File: config.mk
export PLATFORM = ihp-sg13g2
export DESIGN_NAME = sync_fifo_vr_flat
export DESIGN_NICKNAME = d
export VERILOG_FILES = /design/src/rtl/sync_fifo_vr_pkg.sv /design/src/rtl/sync_fifo_vr_if.sv /design/src/rtl/sync_fifo_mem.sv /design/src/rtl/sync_fifo_vr.sv /design/src/flat_wrapper.sv
export SDC_FILE = /design/constraint.sdc
export NUM_CORES = 1
export LEC_CHECK = 0
export BUFFER_PORTS_ARGS = -buffer_cell sg13g2_buf_2
export CORE_MARGIN = 20
export CORE_UTILIZATION = 40
export DETAILED_ROUTE_END_ITERATION = 8
export PLACE_DENSITY_LB_ADDON = 0.3
export SKIP_CTS_REPAIR_TIMING = 1
export SLEW_MARGIN = 0
export SYNTH_ARGS = -nofsm -noshare
export SYNTH_HDL_FRONTEND = slang
export SYNTH_HIERARCHICAL = 1
export SYNTH_SLANG_ARGS = --single-unit
File: constraint.sdc
create_clock -name clk -period 4.4 [get_ports clk]
set_clock_uncertainty 0.15 [all_clocks]
set_input_delay 0.66 -clock clk [delete_from_list [all_inputs] [get_ports clk]]
set_output_delay 0.66 -clock clk [all_outputs]
set_load 0.02 [all_outputs]
File: src/rtl/sync_fifo_vr_pkg.sv
// Shared constants and width helpers for the sync_fifo_vr FIFO.
// The optional high-watermark output is enabled with SYNC_FIFO_PEAK_EN.

`ifndef SYNC_FIFO_VR_CLOG2
// Ceiling log2 for tools without $clog2 support; swap the body if needed.
`define SYNC_FIFO_VR_CLOG2(x) ($clog2(x))
`endif

package sync_fifo_vr_pkg;

    // Default payload width and storage depth.
    localparam int DEF_DATA_W    = 8;
    localparam int DEF_DEPTH     = 16;

    // Default watermarks; almost_full defaults to two below full.
    localparam int DEF_AE_THRESH = 2;
    localparam int DEF_AF_MARGIN = 2;

    // Address width for a given power-of-two depth.
    function automatic int addr_w(input int depth);
        return `SYNC_FIFO_VR_CLOG2(depth);
    endfunction

    // Occupancy width: one extra bit so that DEPTH itself is representable.
    function automatic int cnt_w(input int depth);
        return addr_w(depth) + 1;
    endfunction

endpackage

File: src/rtl/sync_fifo_vr_if.sv
// Valid/ready handshake bundle for sync_fifo_vr: write side (s_*) and read side (m_*).
// The FIFO takes the slave modport, the surrounding producer/consumer the master one.

interface sync_fifo_vr_if
    import sync_fifo_vr_pkg::*;
#(
    parameter int DATA_W = DEF_DATA_W
);

    logic              s_valid;
    logic              s_ready;
    logic [DATA_W-1:0] s_data;
    logic              m_valid;
    logic              m_ready;
    logic [DATA_W-1:0] m_data;

    // Environment side: offers write data and accepts read data.
    modport master (
        output s_valid,
        output s_data,
        output m_ready,
        input  s_ready,
        input  m_valid,
        input  m_data
    );

    // FIFO side.
    modport slave (
        input  s_valid,
        input  s_data,
        input  m_ready,
        output s_ready,
        output m_valid,
        output m_data
    );

endinterface

File: src/rtl/sync_fifo_mem.sv
// DEPTH x DATA_W register array: synchronous write, asynchronous read.
// Read is combinational so the FIFO head appears in the cycle after its write.

module sync_fifo_mem
    import sync_fifo_vr_pkg::*;
#(
    parameter int DATA_W = DEF_DATA_W,
    parameter int DEPTH  = DEF_DEPTH,
    localparam int AW    = addr_w(DEPTH)
) (
    input  logic              clk,
    input  logic              we,
    input  logic [AW-1:0]     waddr,
    input  logic [DATA_W-1:0] wdata,
    input  logic [AW-1:0]     raddr,
    output logic [DATA_W-1:0] rdata
);

    logic [DATA_W-1:0] mem [DEPTH];

    // Write the addressed entry on an accepted push.
    // NOTE: storage has no reset; validity is tracked by the pointers and
    // count, and non-blocking assignment keeps the write race-free against readers.
    always_ff @(posedge clk) begin
        if (we) begin
            mem[waddr] <= wdata;
        end
    end

    assign rdata = mem[raddr];

endmodule

File: src/rtl/sync_fifo_vr.sv
// Synchronous valid/ready FIFO with occupancy count and watermark flags.
// Define SYNC_FIFO_PEAK_EN to add the 'peak' high-watermark output.

module sync_fifo_vr
    import sync_fifo_vr_pkg::*;
#(
    parameter int DATA_W    = DEF_DATA_W,
    parameter int DEPTH     = DEF_DEPTH,
    parameter int AF_THRESH = DEPTH - DEF_AF_MARGIN,
    parameter int AE_THRESH = DEF_AE_THRESH,
    localparam int AW       = addr_w(DEPTH),
    localparam int CW       = cnt_w(DEPTH)
) (
    input  logic          clk,
    input  logic          rst,
    input  logic          flush,
    sync_fifo_vr_if.slave bus,
    output logic [CW-1:0] count,
    output logic          almost_full,
    output logic          almost_empty
`ifdef SYNC_FIFO_PEAK_EN
    ,
    output logic [CW-1:0] peak
`endif
);

    logic [AW-1:0] wr_ptr;
    logic [AW-1:0] rd_ptr;
    logic [CW-1:0] count_next;
    logic          push;
    logic          pop;

    // Handshake readiness comes only from the registered count, so neither
    // s_ready nor m_valid depends combinationally on any input.
    assign bus.s_ready = (count != CW'(DEPTH));
    assign bus.m_valid = (count != '0);

    assign push = bus.s_valid & bus.s_ready;
    assign pop  = bus.m_valid & bus.m_ready;

    // Status flags decoded from the registered count.
    assign almost_full  = (count >= CW'(AF_THRESH));
    assign almost_empty = (count <= CW'(AE_THRESH));

    // Next occupancy: flush wins, otherwise +1/-1 on a lone push/pop.
    // NOTE: every always_comb output gets a default first so no latch is inferred.
    always_comb begin
        count_next = count;
        if (flush) begin
            count_next = '0;
        end else begin
            unique case ({push, pop})
                2'b10:   count_next = count + CW'(1);
                2'b01:   count_next = count - CW'(1);
                default: count_next = count;
            endcase
        end
    end

    // Pointer and count registers; pointers wrap naturally at DEPTH.
    always_ff @(posedge clk or posedge rst) begin
        if (rst) begin
            wr_ptr <= '0;
            rd_ptr <= '0;
            count  <= '0;
        end else if (flush) begin
            wr_ptr <= '0;
            rd_ptr <= '0;
            count  <= '0;
        end else begin
            if (push) begin
                wr_ptr <= wr_ptr + AW'(1);
            end
            if (pop) begin
                rd_ptr <= rd_ptr + AW'(1);
            end
            count <= count_next;
        end
    end

`ifdef SYNC_FIFO_PEAK_EN
    // High-watermark of occupancy since the last reset or flush.
    always_ff @(posedge clk or posedge rst) begin
        if (rst) begin
            peak <= '0;
        end else if (flush) begin
            peak <= '0;
        end else if (count_next > peak) begin
            peak <= count_next;
        end
    end
`endif

    // Storage; a push in a flush cycle is discarded, so the write is gated too.
    sync_fifo_mem #(
        .DATA_W (DATA_W),
        .DEPTH  (DEPTH)
    ) u_mem (
        .clk   (clk),
        .we    (push & ~flush),
        .waddr (wr_ptr),
        .wdata (bus.s_data),
        .raddr (rd_ptr),
        .rdata (bus.m_data)
    );

endmodule
File: src/flat_wrapper.sv
// flat-port wrapper written by rule: the top's interface ports become plain ports
module sync_fifo_vr_flat import sync_fifo_vr_pkg::*;
#(
    parameter int DATA_W    = DEF_DATA_W,
    parameter int DEPTH     = DEF_DEPTH,
    parameter int AF_THRESH = DEPTH - DEF_AF_MARGIN,
    parameter int AE_THRESH = DEF_AE_THRESH,
    localparam int AW       = addr_w(DEPTH),
    localparam int CW       = cnt_w(DEPTH)
)
  (clk, rst, flush, count, almost_full, almost_empty, bus_s_valid, bus_s_data, bus_m_ready, bus_s_ready, bus_m_valid, bus_m_data);
  sync_fifo_vr_if #(.DATA_W(DATA_W)) bus_i ();
  input  logic clk;
  input  logic rst;
  input  logic flush;
  output logic [CW-1:0] count;
  output logic almost_full;
  output logic almost_empty;
  input wire logic [$bits(bus_i.s_valid)-1:0] bus_s_valid;
  input wire logic [$bits(bus_i.s_data)-1:0] bus_s_data;
  input wire logic [$bits(bus_i.m_ready)-1:0] bus_m_ready;
  output wire logic [$bits(bus_i.s_ready)-1:0] bus_s_ready;
  output wire logic [$bits(bus_i.m_valid)-1:0] bus_m_valid;
  output wire logic [$bits(bus_i.m_data)-1:0] bus_m_data;
  assign bus_i.s_valid = bus_s_valid;
  assign bus_i.s_data = bus_s_data;
  assign bus_i.m_ready = bus_m_ready;
  assign bus_s_ready = bus_i.s_ready;
  assign bus_m_valid = bus_i.m_valid;
  assign bus_m_data = bus_i.m_data;
  sync_fifo_vr #(.DATA_W(DATA_W), .DEPTH(DEPTH), .AF_THRESH(AF_THRESH), .AE_THRESH(AE_THRESH)) u_core (.clk(clk), .rst(rst), .flush(flush), .bus(bus_i), .count(count), .almost_full(almost_full), .almost_empty(almost_empty));
endmodule
File: ihp-sg13g2_excerpts/config.mk
# Some lines of ihp-sg13g2/config.mk
# The design's config.mk overrides what is set with ?=.
export DONT_USE_CELLS += \
sg13g2_lgcp_1 \
sg13g2_sighold \
sg13g2_slgcp_1 \
sg13g2_dfrbp_2
export IO_PLACER_V ?= Metal2
export IO_PLACER_H ?= Metal3
export CORE_MARGIN ?= 17.5
export PLACE_DENSITY ?= 0.65
export MIN_ROUTING_LAYER    ?= Metal2
export MAX_ROUTING_LAYER    ?= Metal5
File: ihp-sg13g2_excerpts/tech.lef
# Some lines of ihp-sg13g2/lef/sg13g2_tech.lef
LAYER Metal2
  TYPE ROUTING ;
  DIRECTION VERTICAL ;
  PITCH 0.48 ;
  WIDTH 0.20 ;
END Metal2
LAYER Metal3
  TYPE ROUTING ;
  DIRECTION HORIZONTAL ;
  PITCH 0.42 ;
  WIDTH 0.20 ;
END Metal3
LAYER Metal4
  TYPE ROUTING ;
  DIRECTION VERTICAL ;
  PITCH 0.48 ;
  WIDTH 0.20 ;
END Metal4
LAYER Metal5
  TYPE ROUTING ;
  DIRECTION HORIZONTAL ;
  PITCH 0.42 ;
  WIDTH 0.20 ;
END Metal5
# Some lines of ihp-sg13g2/lef/sg13g2_stdcell.lef
SITE CoreSite
  CLASS CORE ;
  SIZE 0.48 BY 3.78 ;
END CoreSite
File: ihp-sg13g2_excerpts/setRC.tcl
# Some lines of ihp-sg13g2/setRC.tcl
# Resistance in kohm and capacitance in pF, per um of wire. Final timing uses extracted values instead.
set_layer_rc -layer Metal2 -resistance 2.53519E-03 -capacitance 1.69121E-04
set_layer_rc -layer Metal3 -resistance 1.54329E-03 -capacitance 1.82832E-04
set_layer_rc -layer Metal4 -resistance 6.31424E-04 -capacitance 1.66454E-04
set_layer_rc -layer Metal5 -resistance 6.84051E-04 -capacitance 8.57431E-05
set_wire_rc -signal -resistance 2.07259E-03 -capacitance 1.73072E-04
set_wire_rc -clock -resistance 2.48603E-03 -capacitance 1.44812E-04
File: ihp-sg13g2_excerpts/cells.lib
/* An excerpt, not the whole library; the values are those that the flow read. It holds, for a
   selection of cell families, the type with the most instances after synthesis of the first run.
   Some cells of the worst setup path after layout of the first run are included. Some of that
   path's arcs have their delay table, with only the index points near the path's slews and loads.
   Of an arc's conditions, only those that set its delay on the path are kept. Other cells,
   attributes and tables are omitted. */
/* ihp-sg13g2/lib/sg13g2_stdcell_typ_1p20V_25C.lib */
library (sg13g2_stdcell_typ_1p20V_25C) {
  delay_model : table_lookup;
  capacitive_load_unit (1,pf);
  leakage_power_unit : "1pW";
  time_unit : "1ns";
  voltage_unit : "1V";
  input_threshold_pct_fall : 50;
  input_threshold_pct_rise : 50;
  nom_temperature : 25;
  nom_voltage : 1.2;
  output_threshold_pct_fall : 50;
  output_threshold_pct_rise : 50;
  slew_lower_threshold_pct_fall : 20;
  slew_lower_threshold_pct_rise : 20;
  slew_upper_threshold_pct_fall : 80;
  slew_upper_threshold_pct_rise : 80;
  operating_conditions (sg13g2_stdcell_typ_1p20V_25C) {
    process : 1;
    temperature : 25;
    voltage : 1.2;
  }
  lu_table_template (TIMING_DELAY_7x7ds1) {
    variable_1 : input_net_transition;
    variable_2 : total_output_net_capacitance;
  }
  cell (sg13g2_a22oi_1) {
    area : 10.8486;
    pin (Y) {
      direction : "output";
      function : "!((A1*A2)+(B1*B2))";
      max_capacitance : 0.3;
      timing () {
        related_pin : "A2";
        timing_sense : negative_unate;
        timing_type : combinational;
        when : "(A1 * B1)";
        cell_rise (TIMING_DELAY_7x7ds1) {
          index_1 ("0.0186, 0.0966");
          index_2 ("0.001, 0.0234, 0.039");
          values ( \
            "0.0613914, 0.19217, 0.281642", \
            "0.0914372, 0.225951, 0.315976" \
          );
        }
      }
    }
    pin (A1) {
      direction : "input";
      capacitance : 0.00310361;
    }
    pin (A2) {
      direction : "input";
      capacitance : 0.00309569;
    }
    pin (B1) {
      direction : "input";
      capacitance : 0.00303787;
    }
    pin (B2) {
      direction : "input";
      capacitance : 0.00301539;
    }
  }
  cell (sg13g2_buf_1) {
    area : 7.2576;
    cell_leakage_power : 110.317;
    pin (X) {
      direction : "output";
      function : "A";
      max_capacitance : 0.3;
      timing () {
        related_pin : "A";
        timing_sense : positive_unate;
        timing_type : combinational;
        cell_rise (TIMING_DELAY_7x7ds1) {
          index_1 ("0.174, 0.3294, 0.6408");
          index_2 ("0.039, 0.0648, 0.108");
          values ( \
            "0.214343, 0.286279, 0.406452", \
            "0.246186, 0.317797, 0.437829", \
            "0.292117, 0.363637, 0.483223" \
          );
        }
      }
    }
    pin (A) {
      direction : "input";
      capacitance : 0.00226339;
    }
  }
  cell (sg13g2_dfrbpq_1) {
    area : 48.9888;
    cell_leakage_power : 510.516;
    pin (Q) {
      direction : "output";
      function : "IQ";
      max_capacitance : 0.3;
      timing () {
        related_pin : "CLK";
        timing_sense : non_unate;
        timing_type : rising_edge;
        cell_rise (TIMING_DELAY_7x7ds1) {
          index_1 ("0.0186, 0.0966, 0.174");
          index_2 ("0.039, 0.0648");
          values ( \
            "0.264872, 0.336742", \
            "0.303134, 0.374646", \
            "0.328671, 0.400172" \
          );
        }
      }
    }
    pin (CLK) {
      direction : "input";
      capacitance : 0.00276968;
    }
    pin (D) {
      direction : "input";
      capacitance : 0.00141962;
    }
    pin (RESET_B) {
      direction : "input";
      capacitance : 0.00508666;
    }
    ff (IQ,IQN) {
      clear : "RESET_B'";
      clocked_on : "CLK";
      next_state : "D";
    }
  }
  cell (sg13g2_mux2_1) {
    area : 18.144;
    cell_leakage_power : 246.339;
    pin (X) {
      direction : "output";
      function : "(!S*A0)+(S*A1)";
      max_capacitance : 0.3;
    }
    pin (A0) {
      direction : "input";
      capacitance : 0.00278055;
    }
    pin (A1) {
      direction : "input";
      capacitance : 0.00288461;
    }
    pin (S) {
      direction : "input";
      capacitance : 0.00505031;
    }
  }
  cell (sg13g2_mux4_1) {
    area : 38.1024;
    pin (X) {
      direction : "output";
      function : "(A0*(!S0*!S1))+(A1*(S0*!S1))+(A2*(!S0*S1))+(A3*(S0*S1))";
      max_capacitance : 0.3;
      timing () {
        related_pin : "S0";
        timing_sense : negative_unate;
        timing_type : combinational;
        when : "(A2 * !A3 * S1)";
        cell_fall (TIMING_DELAY_7x7ds1) {
          index_1 ("0.174, 0.3294");
          index_2 ("0.001, 0.0234");
          values ( \
            "0.259685, 0.3404", \
            "0.296848, 0.377372" \
          );
        }
      }
    }
    pin (A0) {
      direction : "input";
      capacitance : 0.0027824;
    }
    pin (A1) {
      direction : "input";
      capacitance : 0.00275974;
    }
    pin (A2) {
      direction : "input";
      capacitance : 0.00278105;
    }
    pin (A3) {
      direction : "input";
      capacitance : 0.00284281;
    }
    pin (S0) {
      direction : "input";
      capacitance : 0.00824878;
    }
    pin (S1) {
      direction : "input";
      capacitance : 0.00501805;
    }
  }
  cell (sg13g2_nand2_1) {
    area : 7.2576;
    pin (Y) {
      direction : "output";
      function : "!(A*B)";
      max_capacitance : 0.3;
      timing () {
        related_pin : "B";
        timing_sense : negative_unate;
        timing_type : combinational;
        cell_fall (TIMING_DELAY_7x7ds1) {
          index_1 ("0.0966, 0.174");
          index_2 ("0.001, 0.0234");
          values ( \
            "0.0596944, 0.16506", \
            "0.0739712, 0.196359" \
          );
        }
      }
    }
    pin (A) {
      direction : "input";
      capacitance : 0.00288593;
    }
    pin (B) {
      direction : "input";
      capacitance : 0.00297812;
    }
  }
  cell (sg13g2_nor2_1) {
    area : 7.2576;
    cell_leakage_power : 82.9235;
    pin (Y) {
      direction : "output";
      function : "!(A+B)";
      max_capacitance : 0.3;
    }
    pin (A) {
      direction : "input";
      capacitance : 0.00304068;
    }
    pin (B) {
      direction : "input";
      capacitance : 0.00291906;
    }
  }
}
# == Cells and area after synthesis of the first run, for the excerpt's cell types ==
# synth_cell_usage
lib_cell,count,total_area_um2
dfrbpq_1,141,6907.4
mux2_1,121,2195.4
mux4_1,32,1219.3
buf_1,21,152.4
nor2_1,21,152.4
nand2_1,18,130.6
a22oi_1,16,173.6
types not in the excerpt (27),120,1582.2
all cells,490,12513.3

# == Slew, load and delay along the final worst setup path of the first run ==
# Loads are pin plus wire capacitance. Wire resistance can move a delay away from a plain table lookup.
# layout_launch
kind,register -> output
launch_clk_at_ns,0.3668
# layout_path_arcs
lib_cell,pins,edges,input_wire_delay_ns,input_slew_ns,fanout,load_pF,arc_delay_ns,t_out_ns
dfrbpq_1,CLK to Q,rise to rise,0.0000,0.0218,8,0.0430,0.2774,0.6441
buf_1,A to X,rise to rise,0.0004,0.1792,6,0.0515,0.2496,0.8941
buf_1,A to X,rise to rise,0.0012,0.2146,5,0.0496,0.2517,1.1470
buf_1,A to X,rise to rise,0.0007,0.2074,8,0.0669,0.2982,1.4458
mux4_1,S0 to X,rise to fall,0.0008,0.2764,1,0.0053,0.2995,1.7461
a22oi_1,A2 to Y,fall to rise,0.0000,0.0490,1,0.0056,0.1004,1.8466
nand2_1,B to Y,rise to fall,0.0000,0.1042,1,0.0032,0.0714,1.9180
buf_2,A to X,fall to fall,0.0000,0.0485,1,0.0257,0.1080,2.0261
# layout_capture
t_arrival_ns,2.0266
required_ns,3.5900
setup_slack_ns,1.5634

==> results of run 1 <==
[routing by layer]
layer   track usage, %  up-vias
Metal2            14.8     1849
Metal3            10.4       66
Metal5               0        -
Metal4           0.149        0
Metal1               -     2191
[worst reg2reg max path, delay by kind of cell, from the launching register on]
family | cells | stage delay, ps
simple gates | 4 | 1390
flops | 1 | 270
mux | 1 | 330
compound gates | 1 | 90
[cells by family (layout without fill, tap and decap cells)]
logic type / Yosys count / in the layout
multiplexers: 161 / 161
buffers and inverters: 58 / 132
AO/OA/AOI/OAI: 40 / 40
other: 1 / 128
AND/OR/NAND/NOR: 81 / 81
flip-flops: 141 / 141
XOR/XNOR: 8 / 8
[cells in the mapped netlist, drive strengths merged]
master  instances
or4             1
tiehi           1
a22oi          16
nor4            3
mux4           32
nor2           22
nand3b          6
and2            2
nor2b           3
buf            53
nand2          18
or2             1
and4            1
inv             5
o21ai           6
dfrbpq        141
nand2b          7
a21oi          16
mux2          129
nand3           7
a221oi          1
nand4           3
xnor2           8
a21o            1
nor3            7
[state kept, by name, indices dropped and copies added, names as in the netlist]
register	count
u_core/count	5
u_core/rd_ptr	4
u_core/u_mem/mem	128
u_core/wr_ptr	4
[stage by stage]
| stage | worst slack [ps] | instance area (sq um) |
|---|---|---|
| after floorplan | 2610 | 13400 |
| after global placement | 1800 | 13200 |
| after detailed placement | 1800 | 13200 |
| after CTS | 1520 | 14800 |
| after global routing | 1420 | 14800 |
| final | 1560 | 14800 |
[power breakdown]
| part | internal (mW) | switching (mW) |
|---|---|---|
| combinational | 0.132 | 0.111 |
| sequential | 1.86 | 0.0345 |
| clock | 1.09 | 0.462 |
[layout make-up]
type                            count  area, sq um  share of cell area (%)
Sequential cell                   141         6910                    46.6
Multi-Input combinational cell    290         4850                    32.7
Clock buffer                       49         1500                    10.2
Tie cell                          128          929                    6.27
Timing Repair Buffer               65          524                    3.54
Clock inverter                     13         70.8                   0.478
Inverter                            5         27.2                   0.184
[layout by cell type, fill, tap and decap left out]
cell type	n
o21ai_1	6
nand3b_1	6
nand2_1	18
mux2_1	121
mux4_1	32
buf_1	36
a21oi_2	1
buf_16	16
nor4_2	1
buf_2	29
xnor2_1	8
tiehi	128
inv_1	18
a22oi_1	16
nand2b_1	7
dfrbpq_1	141
nor3_2	4
nor2_1	21
a21oi_1	15
nor3_1	3
nand3_1	7
nor4_1	2
or2_1	1
a221oi_1	1
mux2_2	8
and2_1	2
nand4_1	3
nor2_2	1
or4_1	1
nor2b_1	3
and4_1	1
a21o_1	1
buf_8	33
[worst paths after layout]
| kind | from | to | slack [ps] | depth (start not counted) |
|---|---|---|---|---|
| setup / recovery | u_core/rd_ptr[0] | bus_m_data[2] | 1560 | 7 |
| hold / removal | u_core/u_mem/mem[12][4] | u_core/u_mem/mem[12][4] | 160 | 1 |
| setup reg to reg | u_core/count[1] | u_core/u_mem/mem[0][0] | 2050 | 6 |
| hold reg to reg | u_core/u_mem/mem[12][4] | u_core/u_mem/mem[12][4] | 160 | 1 |
| max in group asynchronous | rst | u_core/rd_ptr[1] | 3310 | 3 |
| min in group asynchronous | rst | u_core/wr_ptr[3] | 460 | 2 |
==> results.json, run 1 <==
{
  "overflow": 0,
  "final_core_util_pct": 48.2,
  "finalHoldViolCount": 0,
  "grt_usage_pct": 6.23,
  "total_leakage_power_nw": 1090,
  "drt-initial-drc-count": 198,
  "finalSetupViolations": 0,
  "cts_buffers": 49,
  "diodes": 0,
  "yosys.area_share.simple_pct": 5.99,
  "die_h_microns": 217,
  "grt_max_degree": 17,
  "power_density_nw_per_um2": 249,
  "maxSlewViolCount": 0,
  "yosys.area.top_type": "dfrbpq_1",
  "vias": 4106,
  "crit_type": "register to output port",
  "crit_required_ps": 3590,
  "synth_xor_xnor_area_share_pct": 0.928,
  "seq_area_frac_synth_pct": 55.2,
  "syn_avg_cell_area_sq_um": 25.5,
  "die-area_sq_um": 47000,
  "totalWireLength_mm": 21.2,
  "via_per_inst": 5.94,
  "fin_cells": 691,
  "antenna_found_initial": 0,
  "cts.sinks": 141,
  "drc": 0,
  "io_buffers": 29,
  "clockRootBuffer": "buf_8",
  "cp.buffers_inverters": 4,
  "top_layer": "Metal4",
  "insertion_delay_ps": 370,
  "ys_ff_latch": 141,
  "cp.arrival_ps": 2030,
  "fin_crit_ps": 2840,
  "start_util_pct": 40.7,
  "n_fill_cell": 1664,
  "worst_setup_path_end_kind": "output port",
  "max-cap-violations": 0,
  "chipWidth_microns": 217,
  "worst_pin_slew_ps": 1170,
  "syn_to_final_growth_pct": 18.3,
  "cts_tree": "done",
  "num_io_pins": 30,
  "drive_above_1_share_pct": 13.5,
  "synth_compound_area_share_pct": 3.24,
  "metal2Wirelength_mm": 11.1,
  "yosysWarningCount": 5,
  "core_sq_um": 30700,
  "synth_comb_area_leader": "multiplexers",
  "rsz0062_at_grt": "no",
  "clk_pin_slew_ps": 30,
  "placementRows": 46,
  "final_nets": 693,
  "slew_headroom_pct": 53.5,
  "place_congestion": 0.495,
  "syn_inst": 490,
  "power.total_mw": 3.69,
  "violations": "fanout limit",
  "synthMuxAreaShare_pct": 28.6,
  "drv_fanout": 1,
  "h-tree-depth": 5,
  "peakVddDrop_mv": 2.50,
  "nWellTaps": 0,
  "path_cells": "buf_1 -> buf_1 -> buf_1 -> mux4_1 -> a22oi_1 -> nand2_1 -> buf_2",
  "final.period_utilization_pct": 64.5,
  "grt_pass1_vias": 4568,
  "syn_area_sq_um": 12500,
  "wl_per_cell_microns": 30.7,
  "dr.pass1.iters": 4,
  "synth_area_leaders": "dfrbpq_1 (55%), mux2_1 (18%), mux4_1 (9.7%)",
  "hold-worst-slack_ps": 164,
  "ant_nets": 0,
  "cp-start-kind": "register",
  "dp.cells": 629,
  "crit_top_cell": "buf_1",
  "cpLargestDelayFamily": "buffers and inverters",
  "max_stage_delay_ps": 300,
  "clock.fmax_mhz": 353,
  "synth_top_area_share_pct": 55.2,
  "grt_pass1_wl_mm": 32.9,
  "fin_tns_setup_ps": 0,
  "dr_wl_metal3_mm": 9.69,
  "post-dp-hpwl_mm": 14.6,
  "critPathMaxFanout": 8,
  "cpMaxStageDelayCell": "buf_1",
  "clockBufferDepth": 3,
  "hold_path_class": "register to register",
  "wl_metal4_microns": 469,
  "yosysUniqueCellTypes": 34,
  "status": "finished, violations left"
}
(Power assumes the default switching activity.)
==> run 2, diff against run 1 <==
--- a/config.mk
+++ b/config.mk
@@ -5,6 +5,7 @@
 export SDC_FILE = /design/constraint.sdc
 export NUM_CORES = 1
 export LEC_CHECK = 0
+export ABC_AREA = 1
 export BUFFER_PORTS_ARGS = -buffer_cell sg13g2_buf_2
 export CORE_MARGIN = 20
 export CORE_UTILIZATION = 40
==> constraint.sdc (replaced) <==
create_clock -name clk -period 2.71 [get_ports clk]
set_clock_uncertainty 0.15 [all_clocks]
set_input_delay 0.4065 -clock clk [delete_from_list [all_inputs] [get_ports clk]]
set_output_delay 0.4065 -clock clk [all_outputs]
set_load 0.02 [all_outputs]
==> run 2 against run 1 <==
Effect of this change:
- the flow still finishes with violations (fanout limit)
- first-iteration DRC count is 50% higher
- worst hold slack worse by 92 ps
- synthesized area is 5.1% higher
- die area is 4.1% higher
- cell count is 64% higher
- sequential share of layout area is 3.1 points lower
- clock power is 63% higher
- sequential cell count stayed put
- routed wire length is 17% higher
- sequential power is 68% higher
- via count is 48% higher
- largest cell class unchanged
- highest routed layer unchanged
==> results.json, run 2 <==
{
  "totalWireLength_mm": 24.9,
  "drive_above_1_share_pct": 10.0,
  "final_core_util_pct": 49.4,
  "fin_crit_ps": 2300,
  "ant_nets": 0,
  "cp.arrival_ps": 1750,
  "worst_pin_slew_ps": 292,
  "die-area_sq_um": 49000,
  "chipWidth_microns": 221,
  "reg_top3": "u_core/u_mem/mem (128), u_core/count (5)",
  "peakVddDrop_mv": 8.63,
  "final_nets": 1132,
  "cp-start-kind": "register",
  "place_congestion": 0.474,
  "violations": "fanout limit",
  "yosysUniqueCellTypes": 24,
  "finalSetupViolations": 0,
  "start_util_pct": 40.9,
  "worst_setup_path_end_kind": "output port",
  "hold_path_class": "input port to register",
  "placementRows": 47,
  "slew_headroom_pct": 88.3,
  "yosys.area.top_type": "dfrbpq_1",
  "grt_pass1_wl_mm": 39.6,
  "diodes": 0,
  "synthTopCellsByCount": "nand2_1 (230), dfrbpq_1 (141), o21ai_1 (130), nand3_1 (91), inv_1 (74)",
  "cts_tree": "done",
  "clock.fmax_mhz": 434,
  "max-cap-violations": 0,
  "num_io_pins": 30,
  "timing.rr.start": "u_core/count[1]",
  "maxSlewViolCount": 0,
  "insertion_delay_ps": 370,
  "cts.sinks": 141,
  "finalHoldViolCount": 0,
  "grt_usage_pct": 7.02,
  "seq_area_frac_synth_pct": 52.5,
  "layout_common_cells": "nand2_1 (230), dfrbpq_1 (141), o21ai_1 (130), tiehi (128), nand3_1 (91)",
  "total_leakage_power_nw": 1090,
  "core_sq_um": 32100,
  "clockRootBuffer": "buf_8",
  "wl_per_cell_microns": 22.0,
  "post-dp-hpwl_mm": 18.7,
  "grt_pass1_vias": 6274,
  "synth_area_leaders": "dfrbpq_1 (53%), nand2_1 (13%), o21ai_1 (9.0%)",
  "status": "finished, violations left",
  "synthFlopType": "dfrbpq_1",
  "synth_top_area_share_pct": 52.5,
  "nWellTaps": 0,
  "h-tree-depth": 5,
  "cpMaxStageDelayCell": "dfrbpq_1",
  "drv_fanout": 1,
  "grt_max_degree": 17,
  "overflow": 0,
  "synth_most_common_cell": "nand2_1",
  "cts_buffers": 49,
  "regMostFlops": "u_core/u_mem/mem",
  "fin_tns_setup_ps": 0,
  "vias": 6082,
  "startpoint": "u_core/rd_ptr[0]",
  "clockBufferDepth": 3,
  "syn_area_sq_um": 13200,
  "drc": 0,
  "die_h_microns": 221,
  "ys_ff_latch": 141,
  "yosysWarningCount": 5,
  "io_buffers": 29,
  "largest_reg_flops": 128,
  "clk_pin_slew_ps": 30,
  "final.period_utilization_pct": 85.0,
  "critPathMaxFanout": 8,
  "via_per_inst": 5.38,
  "max_stage_delay_ps": 290,
  "dr.pass1.iters": 4,
  "final_common_cell": "nand2_1",
  "crit_top_cell": "nand2_1",
  "hold_start": "bus_s_data[2]",
  "crit_type": "register to output port",
  "syn_inst": 886,
  "path_cells": "buf_2 -> buf_1 -> buf_1 -> nand3_1 -> nand3_1 -> nand2_1 -> nand2_1 -> nand2_1 -> buf_2",
  "crit_required_ps": 2150,
  "drt-initial-drc-count": 297,
  "power_density_nw_per_um2": 420,
  "syn_to_final_growth_pct": 20.7,
  "rsz0062_at_grt": "no",
  "antenna_found_initial": 0,
  "syn_avg_cell_area_sq_um": 14.8
}
## run 2: stage by stage
| step | hold WS, ps | cells | setup WS (ps) | power, mW | area [sq um] |
|---|---|---|---|---|---|
| floorplan | 109 | 1013 | 1080 | 3.86 | 14100 |
| global placement | 125 | 1068 | 676 | 4.14 | 14300 |
| detailed placement | 129 | 1068 | 643 | 4.16 | 14300 |
| CTS | 53.7 | 1130 | 369 | 6.69 | 15900 |
| global route | 54.2 | 1130 | 231 | 6.94 | 15900 |
| finish | 72.4 | 1130 | 406 | 6.66 | 15900 |
## run 2: layer usage
layer	vias up	GRT usage (%)	wire, microns
Metal5	-	0	0
Metal3	89	11.6	11300
Metal2	2685	17.1	13000
Metal1	3308	-	-
Metal4	0	0	636
## run 2: final cells by class
cell class / instances / area [sq um]
repair buffers: 107 / 831
clock buffers: 49 / 1500
tie cells: 128 / 929
multi-input cells: 614 / 5190
fillers: 1922 / 16300
flip-flops and latches: 141 / 6910
inverters: 78 / 439
clock inverters: 13 / 70.8
## run 2: cells by family (layout without fill, tap and decap cells)
logic type / after synthesis / count (layout) / synth area share, %
compound gates: 163 / 163 / 11.3
buf+inv: 130 / 247 / 7.99
simple gates: 450 / 450 / 28.0
other cells: 1 / 128 / 0.0552
flops: 141 / 141 / 52.5
xor+xnor: 1 / 1 / 0.110
## run 2: worst max-delay path: cells and delay by family (launching register included)
family	cells	cell delay, ps
AND/OR/NAND/NOR	5	420
flip-flops	1	290
buffers and inverters	4	670
## run 2: worst paths after layout
path / to / depth (start not counted) / slack (ps)
min in group asynchronous: u_core/count[2] / 2 / 240
worst min register to register: u_core/u_mem/mem[15][2] / 2 / 140
max in group asynchronous: u_core/wr_ptr[1] / 3 / 1870
worst min-delay path: u_core/u_mem/mem[5][2] / 3 / 70
worst max register to register: u_core/u_mem/mem[9][5] / 10 / 720
worst max-delay path: bus_m_data[7] / 9 / 410
## run 2: report_power, final
part | total (mW) | switching [mW] | internal (mW)
clock network | 2.53 | 0.765 | 1.76
registers | 3.18 | 0.0862 | 3.09
logic | 0.953 | 0.597 | 0.355
total | 6.66 | 1.45 | 5.21
==> run 3, diff against run 2 <==
--- a/config.mk
+++ b/config.mk
@@ -7,6 +7,8 @@
 export LEC_CHECK = 0
 export ABC_AREA = 1
 export BUFFER_PORTS_ARGS = -buffer_cell sg13g2_buf_2
+export CELL_PAD_IN_SITES_DETAIL_PLACEMENT = 0
+export CELL_PAD_IN_SITES_GLOBAL_PLACEMENT = 1
 export CORE_MARGIN = 20
 export CORE_UTILIZATION = 40
 export DETAILED_ROUTE_END_ITERATION = 8
==> run 3 against run 2 <==
Effect of this change:
- the run still ends with fanout limit unresolved
- highest routed layer is now Metal5
- critical path depth did not move
- setup slack gained 32 ps
- via count down 0.31%
- register-to-register slack is essentially flat
- cell count about the same
==> results.json, run 3 (synthesized netlist as in run 2, its figures left out) <==
{
  "clockBufferDepth": 3,
  "num_io_pins": 30,
  "insertion_delay_ps": 370,
  "grt_pass1_vias": 6229,
  "maxSlewViolCount": 0,
  "layout_common_cells": "nand2_1 (230), dfrbpq_1 (141), o21ai_1 (130), tiehi (128), nand3_1 (91)",
  "regMostFlops": "u_core/u_mem/mem",
  "drv_fanout": 1,
  "wl_per_cell_microns": 21.7,
  "drc": 0,
  "finalSetupViolations": 0,
  "max_stage_delay_ps": 220,
  "cp.arrival_ps": 1720,
  "rsz0062_at_grt": "no",
  "h-tree-depth": 5,
  "cts_buffers": 49,
  "status": "finished, violations left",
  "antenna_found_initial": 0,
  "cpMaxStageDelayCell": "dfrbpq_1",
  "crit_type": "register to output port",
  "grt_max_degree": 17,
  "hold-worst-slack_ps": 67.3,
  "register_area_sq_um": 6910,
  "nWellTaps": 0,
  "final_core_util_pct": 49.3,
  "ant_nets": 0,
  "hold-path-cell-count": 3,
  "grt_util_metal2_pct": 16.4,
  "vias": 6063,
  "clockRootBuffer": "buf_8",
  "path_cells": "buf_1 -> buf_1 -> buf_1 -> nand2_1 -> nand3_1 -> nand3_1 -> nand3_1 -> nand2_1 -> buf_2",
  "clk_pin_slew_ps": 30,
  "r2r_slack_ps": 710,
  "slew_headroom_pct": 87.4,
  "placementRows": 47,
  "chipWidth_microns": 221,
  "setup_slack_ps": 438,
  "syn_to_final_growth_pct": 20.6,
  "fin_crit_ps": 2270,
  "worst_pin_slew_ps": 317,
  "power_density_nw_per_um2": 420,
  "worst_setup_path_end_kind": "output port",
  "cp-start-kind": "register",
  "dr.pass1.iters": 4,
  "grt_pass1_wl_mm": 38.6,
  "final.period_utilization_pct": 83.8,
  "cts_tree": "done",
  "via_per_inst": 5.37,
  "top_usage_layer": "Metal2",
  "final_common_cell": "nand2_1",
  "clock.fmax_mhz": 440,
  "startpoint": "u_core/rd_ptr[2]",
  "critPathMaxFanout": 8,
  "use_metal3_pct": 11.6,
  "io_buffers": 29,
  "final_nets": 1131,
  "start_util_pct": 40.9,
  "metal4_usage_pct": 0,
  "place_congestion": 0.481,
  "reg_top3": "u_core/u_mem/mem (128), u_core/count (5)",
  "grt_usage_pct": 6.89,
  "worstReg2RegEnd": "u_core/u_mem/mem[9][0]",
  "power.total_mw": 6.66,
  "fin_tns_setup_ps": 0,
  "violations": "fanout limit",
  "crit_required_ps": 2150,
  "core_sq_um": 32100,
  "reg2regPathDepth": 9,
  "die_h_microns": 221,
  "die-area_sq_um": 49000,
  "peakVddDrop_mv": 21.0,
  "hold_path_class": "input port to register",
  "max-cap-violations": 0,
  "drt-initial-drc-count": 246,
  "largest_reg_flops": 128,
  "n_fill_cell": 1900,
  "post-dp-hpwl_mm": 18.5,
  "finalHoldViolCount": 0,
  "overflow": 0,
  "total_leakage_power_nw": 1090,
  "cts.sinks": 141,
  "crit_path_end": "bus_m_data[4]",
  "drive_above_1_share_pct": 9.92,
  "multi_input_area_sq_um": 5190,
  "place_ws_ps": 668,
  "diodes": 0,
  "timing.rr.start": "u_core/count[1]",
  "totalWireLength_mm": 24.5
}
[run 3: cell count changes in the layout (fill, tap and decap cells not counted)]
cell / delta
buf_2: -1
[run 3: how the worst min path moves through the flow]
stage	start	endpoint	slack, ps
after floorplan	u_core/rd_ptr[3]	u_core/rd_ptr[3]	110
after global placement	u_core/u_mem/mem[11][1]	u_core/u_mem/mem[11][1]	130
after detailed placement	u_core/u_mem/mem[11][1]	u_core/u_mem/mem[11][1]	130
after CTS	bus_s_data[2]	u_core/u_mem/mem[5][2]	40
after global routing	bus_s_data[4]	u_core/u_mem/mem[9][4]	20
final	bus_s_data[2]	u_core/u_mem/mem[5][2]	70
[run 3: per-stage QoR]
stage	cells	cell area (sq um)
3_5_place_dp	1067	14300
4_1_cts	1129	15900
2_1_floorplan	1013	14100
5_1_grt	1129	15900
6_report	1129	15900
3_3_place_gp	1067	14300
[run 3: worst max-delay path, delay by kind of cell (launching register included)]
kind | cells | cell delay [ps]
buffers and inverters | 4 | 710
AND/OR/NAND/NOR | 5 | 420
flip-flops | 1 | 220
[run 3: per-layer routing]
layer   part of all wire, %  routed length [microns]
Metal2                   53                    13100
Metal3                   46                    11300
Metal4                 0.68                      168
Metal5                0.029                        7
[run 3: power by group]
part           switching (mW)  internal, mW  total (mW)
Sequential             0.0941          3.09        3.19
Combinational           0.598         0.352       0.950
Clock                   0.755          1.76        2.52
Total                    1.45          5.21        6.66
[run 3: cell type report]
type	instances	area share [%]
clock buffers	49	9.49
clock inverters	13	0.446
inverters	78	2.77
multi-input cells	614	32.7
flip-flops and latches	141	43.6
tie cells	128	5.86
repair buffers	106	5.18
